$ cat config.mk
export PLATFORM = asap7
export DESIGN_NAME = piso_serializer
export DESIGN_NICKNAME = d
export VERILOG_FILES = /design/src/rtl/piso_serializer.sv
export SDC_FILE = /design/constraint.sdc
export NUM_CORES = 1
export LEC_CHECK = 0
export ABC_AREA = 1
export ABC_CLOCK_PERIOD_IN_PS = 390
export BUFFER_PORTS_ARGS = -buffer_cell BUFx2_ASAP7_75t_R
export CAP_MARGIN = 20
export CORE_ASPECT_RATIO = 1.1
export CORE_MARGIN = 1
export CORE_UTILIZATION = 54
export CORNER = WC
export CTS_CLUSTER_SIZE = 40
export DETAILED_ROUTE_END_ITERATION = 12
export PLACE_DENSITY = 0.84
export SLEW_MARGIN = 20
export SYNTH_ARGS = -nofsm -noshare
export SYNTH_HDL_FRONTEND = slang
export SYNTH_SLANG_ARGS = --single-unit
$ cat constraint.sdc
# times in ps, capacitances in fF
create_clock -name clk -period 390 [get_ports clk]
set_clock_uncertainty 20 [all_clocks]
set_input_delay 39 -clock clk [delete_from_list [all_inputs] [get_ports clk]]
set_output_delay 39 -clock clk [all_outputs]
set_load 1 [all_outputs]
$ cat src/rtl/piso_serializer.sv
// Parallel-in/serial-out transmitter with valid/ready load and zero-gap back-to-back frames.
// Optional trailing even-parity bit is enabled by defining PARITY_EN.
module piso_serializer #(
  parameter int WIDTH     = 8,
  parameter bit MSB_FIRST = 1'b1
) (
  input  logic             clk,
  input  logic             rst_n,
  input  logic             load_valid,
  output logic             load_ready,
  input  logic [WIDTH-1:0] load_data,
  output logic             sout,
  output logic             sout_valid,
  output logic             frame_start,
  output logic             done
);

  localparam int CNT_W = (WIDTH > 1) ? $clog2(WIDTH) : 1;
  localparam logic [CNT_W-1:0] LAST_CNT = CNT_W'(WIDTH - 1);

`ifdef PARITY_EN
  typedef enum logic [1:0] {IDLE, SHIFT, PARITY} state_e;
`else
  typedef enum logic {IDLE, SHIFT} state_e;
`endif

  state_e             state_q, state_d;
  logic [WIDTH-1:0]   shreg_q, shreg_d;
  logic [CNT_W-1:0]   cnt_q, cnt_d;
`ifdef PARITY_EN
  logic               par_q, par_d;
`endif

  logic               last_bit;
  logic               accept;
  logic               head_bit;
  logic [WIDTH-1:0]   shreg_shifted;

  assign last_bit      = (state_q == SHIFT) && (cnt_q == LAST_CNT);
  assign accept        = load_valid && load_ready;
  assign head_bit      = MSB_FIRST ? shreg_q[WIDTH-1] : shreg_q[0];
  assign shreg_shifted = MSB_FIRST ? {shreg_q[WIDTH-2:0], 1'b0}
                                   : {1'b0, shreg_q[WIDTH-1:1]};

  // Outputs are decoded from registered state so an async reset clears them at once.
  always_comb begin
    sout        = 1'b0;
    sout_valid  = 1'b0;
    frame_start = 1'b0;
    done        = 1'b0;
`ifdef PARITY_EN
    load_ready  = (state_q == IDLE) || (state_q == PARITY);
`else
    load_ready  = (state_q == IDLE) || last_bit;
`endif
    case (state_q)
      SHIFT: begin
        sout        = head_bit;
        sout_valid  = 1'b1;
        frame_start = (cnt_q == '0);
`ifndef PARITY_EN
        done        = last_bit;
`endif
      end
`ifdef PARITY_EN
      PARITY: begin
        sout       = par_q;
        sout_valid = 1'b1;
        done       = 1'b1;
      end
`endif
      default: ;
    endcase
  end

  // An accept can only occur in cycles where load_ready is high, so it takes priority.
  always_comb begin
    state_d = state_q;
    shreg_d = shreg_q;
    cnt_d   = cnt_q;
`ifdef PARITY_EN
    par_d   = par_q;
`endif
    if (accept) begin
      state_d = SHIFT;
      shreg_d = load_data;
      cnt_d   = '0;
`ifdef PARITY_EN
      par_d   = ^load_data;
`endif
    end else begin
      case (state_q)
        SHIFT: begin
          if (cnt_q != LAST_CNT) begin
            cnt_d   = cnt_q + CNT_W'(1);
            shreg_d = shreg_shifted;
          end else begin
            shreg_d = '0;
            cnt_d   = '0;
`ifdef PARITY_EN
            state_d = PARITY;
`else
            state_d = IDLE;
`endif
          end
        end
`ifdef PARITY_EN
        PARITY: state_d = IDLE;
`endif
        default: state_d = IDLE;
      endcase
    end
  end

  always_ff @(posedge clk or negedge rst_n) begin
    if (!rst_n) begin
      state_q <= IDLE;
      shreg_q <= '0;
      cnt_q   <= '0;
`ifdef PARITY_EN
      par_q   <= 1'b0;
`endif
    end else begin
      state_q <= state_d;
      shreg_q <= shreg_d;
      cnt_q   <= cnt_d;
`ifdef PARITY_EN
      par_q   <= par_d;
`endif
    end
  end

endmodule
**After elaboration in Yosys (flattened, before gate mapping)**

Cells that the tools add are included.

- Register bits after elaboration: 12
- Bits of input ports: 11
- Output and inout bits: 5
- Word-level logic and storage cells: 25

- Add/sub/neg operators: 1
- Eq/ne operators: 2
- Multiplexer cells: 13
- Bitwise operators: 1
- Reductions and logical operators: 5

Operators by type and width:

| kind | count |
|---|---|
| two-way mux 8 bit | 3 |
| two-way mux 3 bit | 3 |
| two-way mux 1 bit | 7 |
| adder 3 x 1 -> 3 bit, second input constant | 1 |
| equality test 3 bit, second input constant | 1 |
| zero test 3 bit | 1 |
| != test 3 bit, second input constant | 1 |
| logical AND 1 bit | 2 |
| nonzero test 2 bit | 1 |
| logical OR 1 bit | 1 |
| inverter 1 bit | 1 |

**Longest topological paths before layout**

Gate-level depths: netlist of run 1.

- Depth in word-level cells: 5
- Depth in mapped cells: 6
- Depth with buffers taken out: 5

**Least setup slack after synthesis of run 1**

Ideal clock, no wire load.

- Kind: reg2reg
- Start point: register cnt_q[1]
- End point: register shreg_q[2]
- Setup time: 37.4 ps
- Arrival: 291.0 ps
- Required time: 332.6 ps
- Path slack: 41.6 ps
- Stages on the path, launching flop included: 6
- Path buffers: 0
- Clock period less this slack: 348.4 ps
- Path through: DFFASRHQNx1 > NOR2x2 > NAND2x2 > AOI21x1 > INVx1 > OAI21x1

- Longest elaborated chain between the ends: 5
- Elaborated cells on any way between the ends: 9
- Those cells by class: eq/ne: 2; mux: 3; reduce/logical: 4

RTL lines:

| item | RTL line | source |
|---|---|---|
| start: declaration | 29 | `logic [CNT_W-1:0] cnt_q, cnt_d;` |
| start signal: assignment | 126 | `cnt_q <= cnt_d;` |
| equality test 3 bit | 39 | `assign last_bit = (state_q == SHIFT) && (cnt_q == LAST_CNT);` |
| logical AND 1 bit | 39 |  |
| logical OR 1 bit | 54 | `load_ready = (state_q == IDLE) \|\| last_bit;` |
| logical AND 1 bit | 40 | `assign accept = load_valid && load_ready;` |
| two-way mux 8 bit or nonzero test 2 bit (tied branches) | - |  |
| end signal: assignment | 125 | `shreg_q <= shreg_d;` |
| end: declaration | 28 | `logic [WIDTH-1:0] shreg_q, shreg_d;` |

Several ways; a longest one is shown, not always the timed one. The select of a mux whose other input is x is not followed.
A chain may end at the register's enable or synchronous reset.

**Worst setup path after layout of run 1**

- Start point: register cnt_q[0]
- End point: output load_ready

- Longest elaborated chain between the ends: 3

RTL lines:

| item | RTL line | source |
|---|---|---|
| equality test 3 bit | 39 |  |
| logical AND 1 bit | 39 |  |
| logical OR 1 bit | 54 |  |
| end: declaration | 10 | `output logic load_ready,` |

No other way between the ends.

==> flow_metrics.py, run 1 <==
metrics = {
    "routing": {
        "antenna_left": 0,
        "drcViolationCount": 0,
        "routed-wl-m3_um": 89,
        "num_vias": 816,
        "drt_iter0_drc": 16,
        "wl_per_cell_um": 1.23,
        "drt-pass1-iter-count": 2,
        "drt-m2-wl_um": 64,
        "totalWireLength_um": 184,
        "vias_per_cell": 5.44,
        "route.m4.wl_um": 22,
    },
    "worst_setup_path": {
        "cp_cell_sequence": "NOR2x2 > AOI21x1 > INVx4 > BUFx2",
        "endpoint_kind": "output pin",
        "reg2reg_slack_ps": 28,
        "path_max_fanout": 6,
        "reg2reg_depth": 5,
        "max_stage_delay_ps": 118,
        "startpoint_type": "register",
        "arrival_ps": 313,
        "rr_startpoint": "cnt_q[0]$_DFFE_PN0P_",
        "cpMaxStageDelayCell": "DFFASRHQNx1",
        "r2r-end": "shreg_q[7]$_DFFE_PN0P_",
        "cp_data_required_time_ps": 331,
        "path_class": "reg -> out",
    },
    "die": {
        "die_x_um": 6.24,
        "coreArea_sq_um": 18.2,
        "core.rowCount": 16,
        "initial_core_util_pct": 58.7,
        "die_h_um": 6.67,
        "pin_count": 16,
        "die_area_sq_um": 41.6,
    },
    "timing": {
        "hold_slack_ps": 3.20,
        "min_period_over_period_pct": 95.4,
        "rsz0062_at_grt": "false",
        "fin_tns_setup_ps": 0,
        "slew_headroom_pct": 68.2,
        "finalHoldViolations": 0,
        "report.final.setup_viol": 0,
        "period_needed_ps": 372,
        "fmax_ghz": 2.69,
        "worst_slew_pin_slew_ps": 102,
        "slew_violations": 0,
        "setup_slack_ps": 17.8,
    },
    "power": {
        "power_density_nw_per_um2": 10700,
        "p_switching_mw": 0.0676,
        "power.total_mw": 0.152,
        "sequentialPowerShare_pct": 34.8,
        "clkPwrFrac_pct": 9.9,
        "comb_power_share_pct": 55.2,
        "p_int_mw": 0.0844,
        "peakVddDrop_uv": 3130,
        "swShare_pct": 44.4,
        "p_leak_nw": 133,
    },
    "clocking": {
        "cts_tree": "built",
        "clk_pin_slew_worst_paths_ps": 32,
        "cts_root_buf": "BUFx2",
        "postCtsResizedCells": 0,
        "insertion_delay_ps": 60,
        "clock_sinks": 12,
        "cts_made_buffers": 3,
        "htreeDepth": 1,
        "cts_buffer_depth": 2,
    },
    "synth": {
        "syn_area_sq_um": 10.7,
        "synth_area_leaders": "DFFASRHQNx1 43%, AOI21x1 16%, OAI21x1 7.6%, AND3x1 4.9%, INVx1 4.9%",
        "netlist.area_leader.share_pct": 42.6,
        "synth-seq-cells": 12,
        "netlist.top_cell.by_area": "DFFASRHQNx1",
        "postSynthAreaPerCell_sq_um": 0.139,
        "synthCells": 77,
        "yosysSeqAreaShare_pct": 42.6,
        "synthDistinctLibCells": 20,
        "yosys_warnings": 1,
    },
    "finish": {
        "area_delta_synth_final_pct": 32.7,
        "fin_cells": 150,
        "drive_gt1_share_pct": 35.6,
        "final_nets": 131,
        "finish.instance_area_sq_um": 14.2,
        "final_util_pct": 78.0,
        "antenna_cells": 0,
    },
    "global_routing": {
        "grt_max_degree": 13,
        "grt_pass1_vias": 777,
        "grt_first_pass_wirelength_um": 320,
        "grt_util_all_layers_pct": 6.40,
        "grt_overflow": 0,
    },
    "placement": {
        "place_inst": 135,
        "io_buffers": 15,
        "gp_congestion": 0.473,
        "pre_cts_slack_ps": 30.4,
        "placedInstanceArea_sq_um": 13.1,
        "dp.final_hpwl_um": 141,
    },
    "hold_path": {
        "hp-class": "in -> async",
    },
    "job": {
        "drv_cap": 0,
    },
    "run_status": {
        "status": "completed",
    },
}
==> area by class of cell <==
type | instances | area [sq um]
clock buffers | 3 | 0.219
repair buffers | 31 | 2.27
inverters | 15 | 0.729
well taps | 32 | 0.933
tie cells | 12 | 0.525
flip-flops and latches | 12 | 4.55
fillers | 93 | 4.01
multi-input cells | 45 | 4.96
==> state kept, by name, indices dropped and copies added (netlist names) <==
signal / count
shreg_q: 8
cnt_q: 3
state_q: 1
==> cell usage in the layout, fill, tap and decap left out <==
cell / instances
OAI21x1: 7
AND2x2: 2
DFFASRHQNx1: 12
NAND2x1: 3
INVx2: 2
AOI22x1: 3
NOR2x2: 1
BUFx2: 33
AO22x2: 1
BUFx3: 1
INVx4: 1
AO32x1: 1
TIEHIx1: 12
AOI21x1: 15
INVx1: 12
AND3x1: 6
AO21x1: 1
NAND2x2: 1
NOR2x1: 4
==> metal layers <==
layer	vias up	part of all wire (%)	GRT usage [%]
M3	60	48	12.7
M1	321	-	-
M4	14	12	2.48
M2	421	35	13.2
M5	0	4.3	3.10
M7	-	0	0
M6	0	0	0
==> worst max path at each step <==
stage                               from                endpoint
global route        cnt_q[0]$_DFFE_PN0P_              load_ready
global placement    cnt_q[2]$_DFFE_PN0P_  shreg_q[7]$_DFFE_PN0P_
floorplan           cnt_q[1]$_DFFE_PN0P_  shreg_q[2]$_DFFE_PN0P_
detailed placement  cnt_q[0]$_DFFE_PN0P_  shreg_q[2]$_DFFE_PN0P_
finish              cnt_q[0]$_DFFE_PN0P_              load_ready
CTS                    state_q$_DFF_PN0_             frame_start
==> kinds of logic after synthesis <==
family	share of synthesized area [%]
AO/OA/AOI/OAI	31.4
buffers and inverters	10.6
flip-flops	42.6
other	0.409
AND/OR/NAND/NOR	15.0
==> repair_timing <==
| action | in CTS | in global routing |
|---|---|---|
| setup endpoints to repair | 1 | 1 |
| hold endpoints to repair | 20 | 0 |
| hold buffers | 10 | 0 |
| setup buffers | 1 | 1 |
| pin swaps | 1 | 0 |
==> synthesized netlist by cell type <==
cell type	number
AOI21x1	15
DFFASRHQNx1	12
INVx1	12
OAI21x1	7
AND3x1	6
NOR2x1	4
AOI22x1	3
NAND2x1	3
AND2x2	2
BUFx2	2
INVx2	2
AO21x1	1
AO22x2	1
AO32x1	1
BUFx4f	1
BUFx6f	1
INVx4	1
NAND2x2	1
NOR2x2	1
TIEHIx1	1
==> power by group through the flow <==
stage               registers [mW]  clock network, mW  logic, mW
finish                      0.0530             0.0151     0.0840
CTS                         0.0537             0.0151     0.0832
floorplan                   0.0534                  0     0.0688
detailed placement          0.0544                  0     0.0805
global route                0.0537             0.0159     0.0895
global placement            0.0541                  0     0.0795
==> critical path, delay by kind of cell (launching register included) <==
kind | cells | cell delay (ps)
AO/OA/AOI/OAI | 1 | 39
buffers and inverters | 2 | 49
flip-flops | 1 | 118
AND/OR/NAND/NOR | 1 | 46
Note: power is estimated with default switching activity, not from simulation.
==> inputs of run 2 (changes only) <==
==> constraint.sdc (replaced) <==
# times in ps, capacitances in fF
create_clock -name clk -period 390 [get_ports clk]
set_clock_uncertainty 20 [all_clocks]
set_input_delay 39 -clock clk [delete_from_list [all_inputs] [get_ports clk]]
set_output_delay 39 -clock clk [all_outputs]
set_load 5 [all_outputs]
==> flow_metrics.py, run 2 (same netlist as run 1, synthesis figures left out) <==
metrics = {
    "run_status": {
        "status": "completed",
    },
    "timing": {
        "worst_slew_pin_slew_ps": 104,
        "fin_tns_setup_ps": 0,
        "min_period_over_period_pct": 96.8,
        "finalHoldViolations": 0,
        "rsz0062_at_grt": "false",
        "slew_violations": 0,
        "slew_headroom_pct": 67.5,
        "period_needed_ps": 377,
        "setup_slack_ps": 12.6,
        "report.final.setup_viol": 0,
        "fmax_ghz": 2.65,
    },
    "worst_setup_path": {
        "arrival_ps": 318,
        "path_max_fanout": 4,
        "path_delay_family": "flip-flops",
        "startpoint_type": "register",
        "cpMaxStageDelayCell": "DFFASRHQNx1",
        "cp_cell_sequence": "NOR2x2 > AOI21x1 > INVx4 > BUFx2",
        "cp_data_required_time_ps": 331,
        "max_stage_delay_ps": 120,
        "path_class": "reg -> out",
        "rr_startpoint": "cnt_q[0]$_DFFE_PN0P_",
        "cp.buffers_inverters": 2,
        "endpoint_kind": "output pin",
        "crit_start": "cnt_q[0]$_DFFE_PN0P_",
    },
    "finish": {
        "area_delta_synth_final_pct": 36.4,
        "top_regs": "shreg_q: 8 flops, cnt_q: 3 flops, state_q: 1 flops",
        "fillers": 94,
        "final_common_cell": "BUFx2",
        "drive_gt1_share_pct": 37.7,
        "top_register": "shreg_q",
        "most-common-layout-cells": "36 x BUFx2, 15 x AOI21x1, 12 x INVx1, 12 x DFFASRHQNx1, 12 x TIEHIx1",
        "multi_input_area_sq_um": 4.96,
        "regArea_sq_um": 4.55,
        "antenna_cells": 0,
        "final_nets": 134,
        "largest_reg_flops": 8,
    },
    "hold_path": {
        "hp-class": "in -> async",
    },
    "placement": {
        "pre_cts_slack_ps": 22.2,
        "gp_congestion": 0.482,
        "dp.final_hpwl_um": 148,
        "io_buffers": 15,
    },
    "clocking": {
        "clk_pin_slew_worst_paths_ps": 38,
        "insertion_delay_ps": 62,
        "cts_tree": "built",
        "htreeDepth": 1,
        "cts_buffer_depth": 2,
        "cts_made_buffers": 3,
        "cts_root_buf": "BUFx2",
        "clock_sinks": 12,
    },
    "power": {
        "power.total_mw": 0.174,
        "peakVddDrop_uv": 3460,
        "p_switching_mw": 0.0794,
        "clkPwrFrac_pct": 13.1,
        "sequentialPowerShare_pct": 30.8,
        "power_density_nw_per_um2": 11900,
        "p_int_mw": 0.0945,
        "p_leak_nw": 139,
        "comb_power_share_pct": 56.0,
        "swShare_pct": 45.6,
    },
    "die": {
        "pin_count": 16,
        "die_h_um": 6.67,
        "initial_core_util_pct": 58.7,
        "die_x_um": 6.24,
        "die_area_sq_um": 41.6,
        "core.rowCount": 16,
        "coreArea_sq_um": 18.2,
    },
    "global_routing": {
        "grt_first_pass_wirelength_um": 319,
        "grt_util_all_layers_pct": 6.37,
        "grt_max_degree": 13,
        "grt_overflow": 0,
        "grt_pass1_vias": 730,
    },
    "routing": {
        "drt-pass1-iter-count": 3,
        "num_vias": 825,
        "vias_per_cell": 5.36,
        "drt_iter0_drc": 3,
        "drt-m2-wl_um": 71,
        "drcViolationCount": 0,
        "wl_per_cell_um": 1.31,
        "antenna_left": 0,
        "totalWireLength_um": 202,
        "routed-wl-m3_um": 104,
        "route.m4.wl_um": 20,
    },
    "job": {
        "drv_cap": 0,
    },
}
==> run 2: layer usage <==
layer	vias to the layer above	GRT usage (%)	part of all wire, %
M1	328	-	-
M2	441	13.8	35
M3	44	12.9	51
M4	12	2.59	9.9
M5	0	2.03	3.0
M6	0	0	0
M7	-	0	0
==> run 2: final cells by class <==
type	instances	area share, %
repair buffers	34	17.1
flip-flops and latches	12	31.2
well taps	32	6.40
inverters	15	5.00
multi-input cells	45	34.0
clock buffers	4	2.70
tie cells	12	3.60
==> run 2: worst paths after layout <==
kind | endpoint | slack [ps] | cells after the start
worst max-delay path | load_ready | 13 | 4
worst min-delay path | shreg_q[6]$_DFFE_PN0P_ | 0.4 | 3
worst max register to register | shreg_q[2]$_DFFE_PN0P_ | 34 | 5
worst min register to register | shreg_q[0]$_DFFE_PN0P_ | 83 | 2
max in group asynchronous | shreg_q[0]$_DFFE_PN0P_ | 320 | 3
min in group clk | shreg_q[7]$_DFFE_PN0P_ | 7 | 4
==> run 2: through the flow <==
step | util [%] | instance area (sq um) | hold WS (ps) | std cells
3_3_place_gp | 72.0 | 13.1 | 30.6 | 135
2_1_floorplan | - | 11.2 | -9.25 | 88
3_5_place_dp | 72.0 | 13.1 | 31.1 | 135
6_report | 80.1 | 14.6 | 0.422 | 154
4_1_cts | 78.5 | 14.3 | 0.521 | 150
5_1_grt | 80.1 | 14.6 | 0.674 | 154
==> run 2: worst reg2reg max path, stage by stage (launching register included) <==
cell         delay, ps
DFFASRHQNx1        120
NOR2x2              39
NAND2x2             26
AOI21x1             57
INVx1               40
OAI21x1             24
==> run 2: timing repair <==
item | CTS | global route
endpoints found under the hold margin | 20 | 0
setup endpoints to repair | 1 | 2
resized for setup | 0 | 0
pin swaps | 1 | 1
hold buffers | 10 | 0
setup buffers | 1 | 4
==> run 2: power groups by stage <==
stage | logic (mW) | registers, mW | clock network [mW]
global route | 0.102 | 0.0545 | 0.0237
CTS | 0.0916 | 0.0542 | 0.0230
global placement | 0.0875 | 0.0545 | 0
floorplan | 0.0774 | 0.0534 | 0
detailed placement | 0.0889 | 0.0550 | 0
finish | 0.0976 | 0.0537 | 0.0228
==> inputs of run 3 (changes only) <==
--- a/config.mk
+++ b/config.mk
@@ -13,9 +13,9 @@
 export CORE_MARGIN = 1
 export CORE_UTILIZATION = 54
 export CORNER = WC
-export CTS_CLUSTER_SIZE = 40
 export DETAILED_ROUTE_END_ITERATION = 12
 export PLACE_DENSITY = 0.84
+export SETUP_SLACK_MARGIN = 40.0
 export SLEW_MARGIN = 20
 export SYNTH_ARGS = -nofsm -noshare
 export SYNTH_HDL_FRONTEND = slang
==> flow_metrics.py, run 3 (same netlist as run 1, synthesis figures left out) <==
metrics = {
    "worst_setup_path": {
        "endpoint_kind": "output pin",
        "startpoint_type": "register",
        "path_class": "reg -> out",
        "reg2reg_depth": 5,
        "cp_data_required_time_ps": 331,
        "crit_path_end": "load_ready",
        "rr_startpoint": "cnt_q[0]$_DFFE_PN0P_",
        "crit_start": "cnt_q[0]$_DFFE_PN0P_",
        "arrival_ps": 304,
        "path_max_fanout": 4,
        "r2r-end": "shreg_q[5]$_DFFE_PN0P_",
        "reg2reg_slack_ps": 47,
    },
    "timing": {
        "report.final.setup_viol": 0,
        "fmax_ghz": 2.76,
        "rsz0062_at_grt": "true",
        "slew_violations": 0,
        "slew_headroom_pct": 74.0,
        "finalHoldViolations": 0,
        "fin_tns_setup_ps": 0,
        "worst_slew_pin_slew_ps": 83.3,
        "period_needed_ps": 363,
        "min_period_over_period_pct": 93.0,
        "setup_slack_ps": 27.4,
    },
    "finish": {
        "drive_gt1_share_pct": 41.4,
        "final_nets": 140,
        "area_delta_synth_final_pct": 43.1,
        "antenna_cells": 0,
        "most-common-layout-cells": "35 x BUFx2, 15 x AOI21x1, 12 x DFFASRHQNx1, 12 x TIEHIx1, 11 x INVx1",
        "fin_cells": 160,
        "final_util_pct": 84.1,
        "top_register": "shreg_q",
        "largest_reg_flops": 8,
        "top_regs": "shreg_q: 8 flops, cnt_q: 3 flops, state_q: 1 flops",
        "final_common_cell": "BUFx2",
    },
    "routing": {
        "antenna_left": 0,
        "totalWireLength_um": 225,
        "drt-pass1-iter-count": 2,
        "wl_per_cell_um": 1.41,
        "drt_iter0_drc": 1,
        "vias_per_cell": 5.57,
        "num_vias": 891,
        "drcViolationCount": 0,
    },
    "clocking": {
        "cts_buffer_depth": 2,
        "htreeDepth": 1,
        "cts_tree": "built",
        "clk_pin_slew_worst_paths_ps": 38,
        "clock_sinks": 12,
        "cts_root_buf": "BUFx2",
        "insertion_delay_ps": 61,
        "cts_made_buffers": 3,
    },
    "global_routing": {
        "grt_util_all_layers_pct": 7.37,
        "grt_max_degree": 13,
        "grt_pass1_vias": 849,
        "grt_first_pass_wirelength_um": 365,
        "grt_overflow": 0,
    },
    "die": {
        "coreArea_sq_um": 18.2,
        "die_x_um": 6.24,
        "pin_count": 16,
        "initial_core_util_pct": 58.7,
        "die_h_um": 6.67,
        "core.rowCount": 16,
        "die_area_sq_um": 41.6,
    },
    "power": {
        "peakVddDrop_uv": 3920,
        "p_leak_nw": 160,
        "power_density_nw_per_um2": 12300,
    },
    "placement": {
        "dp.final_hpwl_um": 147,
        "io_buffers": 15,
        "pre_cts_slack_ps": 22.6,
        "place_inst": 135,
        "gp_congestion": 0.482,
    },
    "run_status": {
        "status": "completed",
    },
    "job": {
        "drv_cap": 0,
    },
    "hold_path": {
        "hp-class": "in -> async",
    },
}
## run 3: final cells by class
class / count / area [sq um]
Clock buffer: 4 / 0.394
Fill cell: 83 / 2.90
Inverter: 15 / 0.758
Multi-Input combinational cell: 45 / 4.96
Sequential cell: 12 / 4.55
Tap cell: 32 / 0.933
Tie cell: 12 / 0.525
Timing Repair Buffer: 40 / 3.18
## run 3: worst min path at each step
stage               startpoint                      to  slack [ps]  cells after the start
finish                   rst_n    cnt_q[2]$_DFFE_PN0P_           1                      3
global route             rst_n  shreg_q[6]$_DFFE_PN0P_         0.7                      3
CTS                      rst_n  shreg_q[6]$_DFFE_PN0P_           2                      3
detailed placement       rst_n    cnt_q[2]$_DFFE_PN0P_          32                      1
global placement         rst_n    cnt_q[2]$_DFFE_PN0P_          31                      1
floorplan                rst_n    cnt_q[0]$_DFFE_PN0P_          -9                      0
## run 3: power by group
group	internal, mW	switching (mW)
Sequential	0.0436	0.00980
Combinational	0.0481	0.0638
Clock	0.0129	0.0102
## run 3: critical path: stages (launching register included)
cell,delay [ps]
DFFASRHQNx1,111
NOR2x2,40
AOI21x1,38
INVx4,20
BUFx6f,32
## run 3: per-stage QoR
| stage | power [mW] | hold slack [ps] | cell area [sq um] |
|---|---|---|---|
| after detailed placement | 0.144 | 31.9 | 13.1 |
| after global routing | 0.194 | 0.728 | 15.3 |
| after floorplan | 0.131 | -9.25 | 11.2 |
| after global placement | 0.142 | 30.6 | 13.1 |
| final | 0.189 | 1.09 | 15.3 |
| after CTS | 0.182 | 2.01 | 15.0 |
## run 3: timing repair
item,4_1_cts,5_1_grt
hold endpoints to repair,20,0
setup buffers,9,2
pin swaps,3,3
hold buffers,10,0
endpoints found under the setup margin,11,12
resized for setup,7,4
## run 3: layer usage
layer / vias to the layer above / wire length (um) / global-route usage, %
M1: 340 / - / -
M2: 482 / 69 / 13.7
M3: 54 / 123 / 16.3
M4: 15 / 21 / 2.38
M5: 0 / 10 / 3.42
M6: 0 / 0 / 0
M7: - / 0 / 0
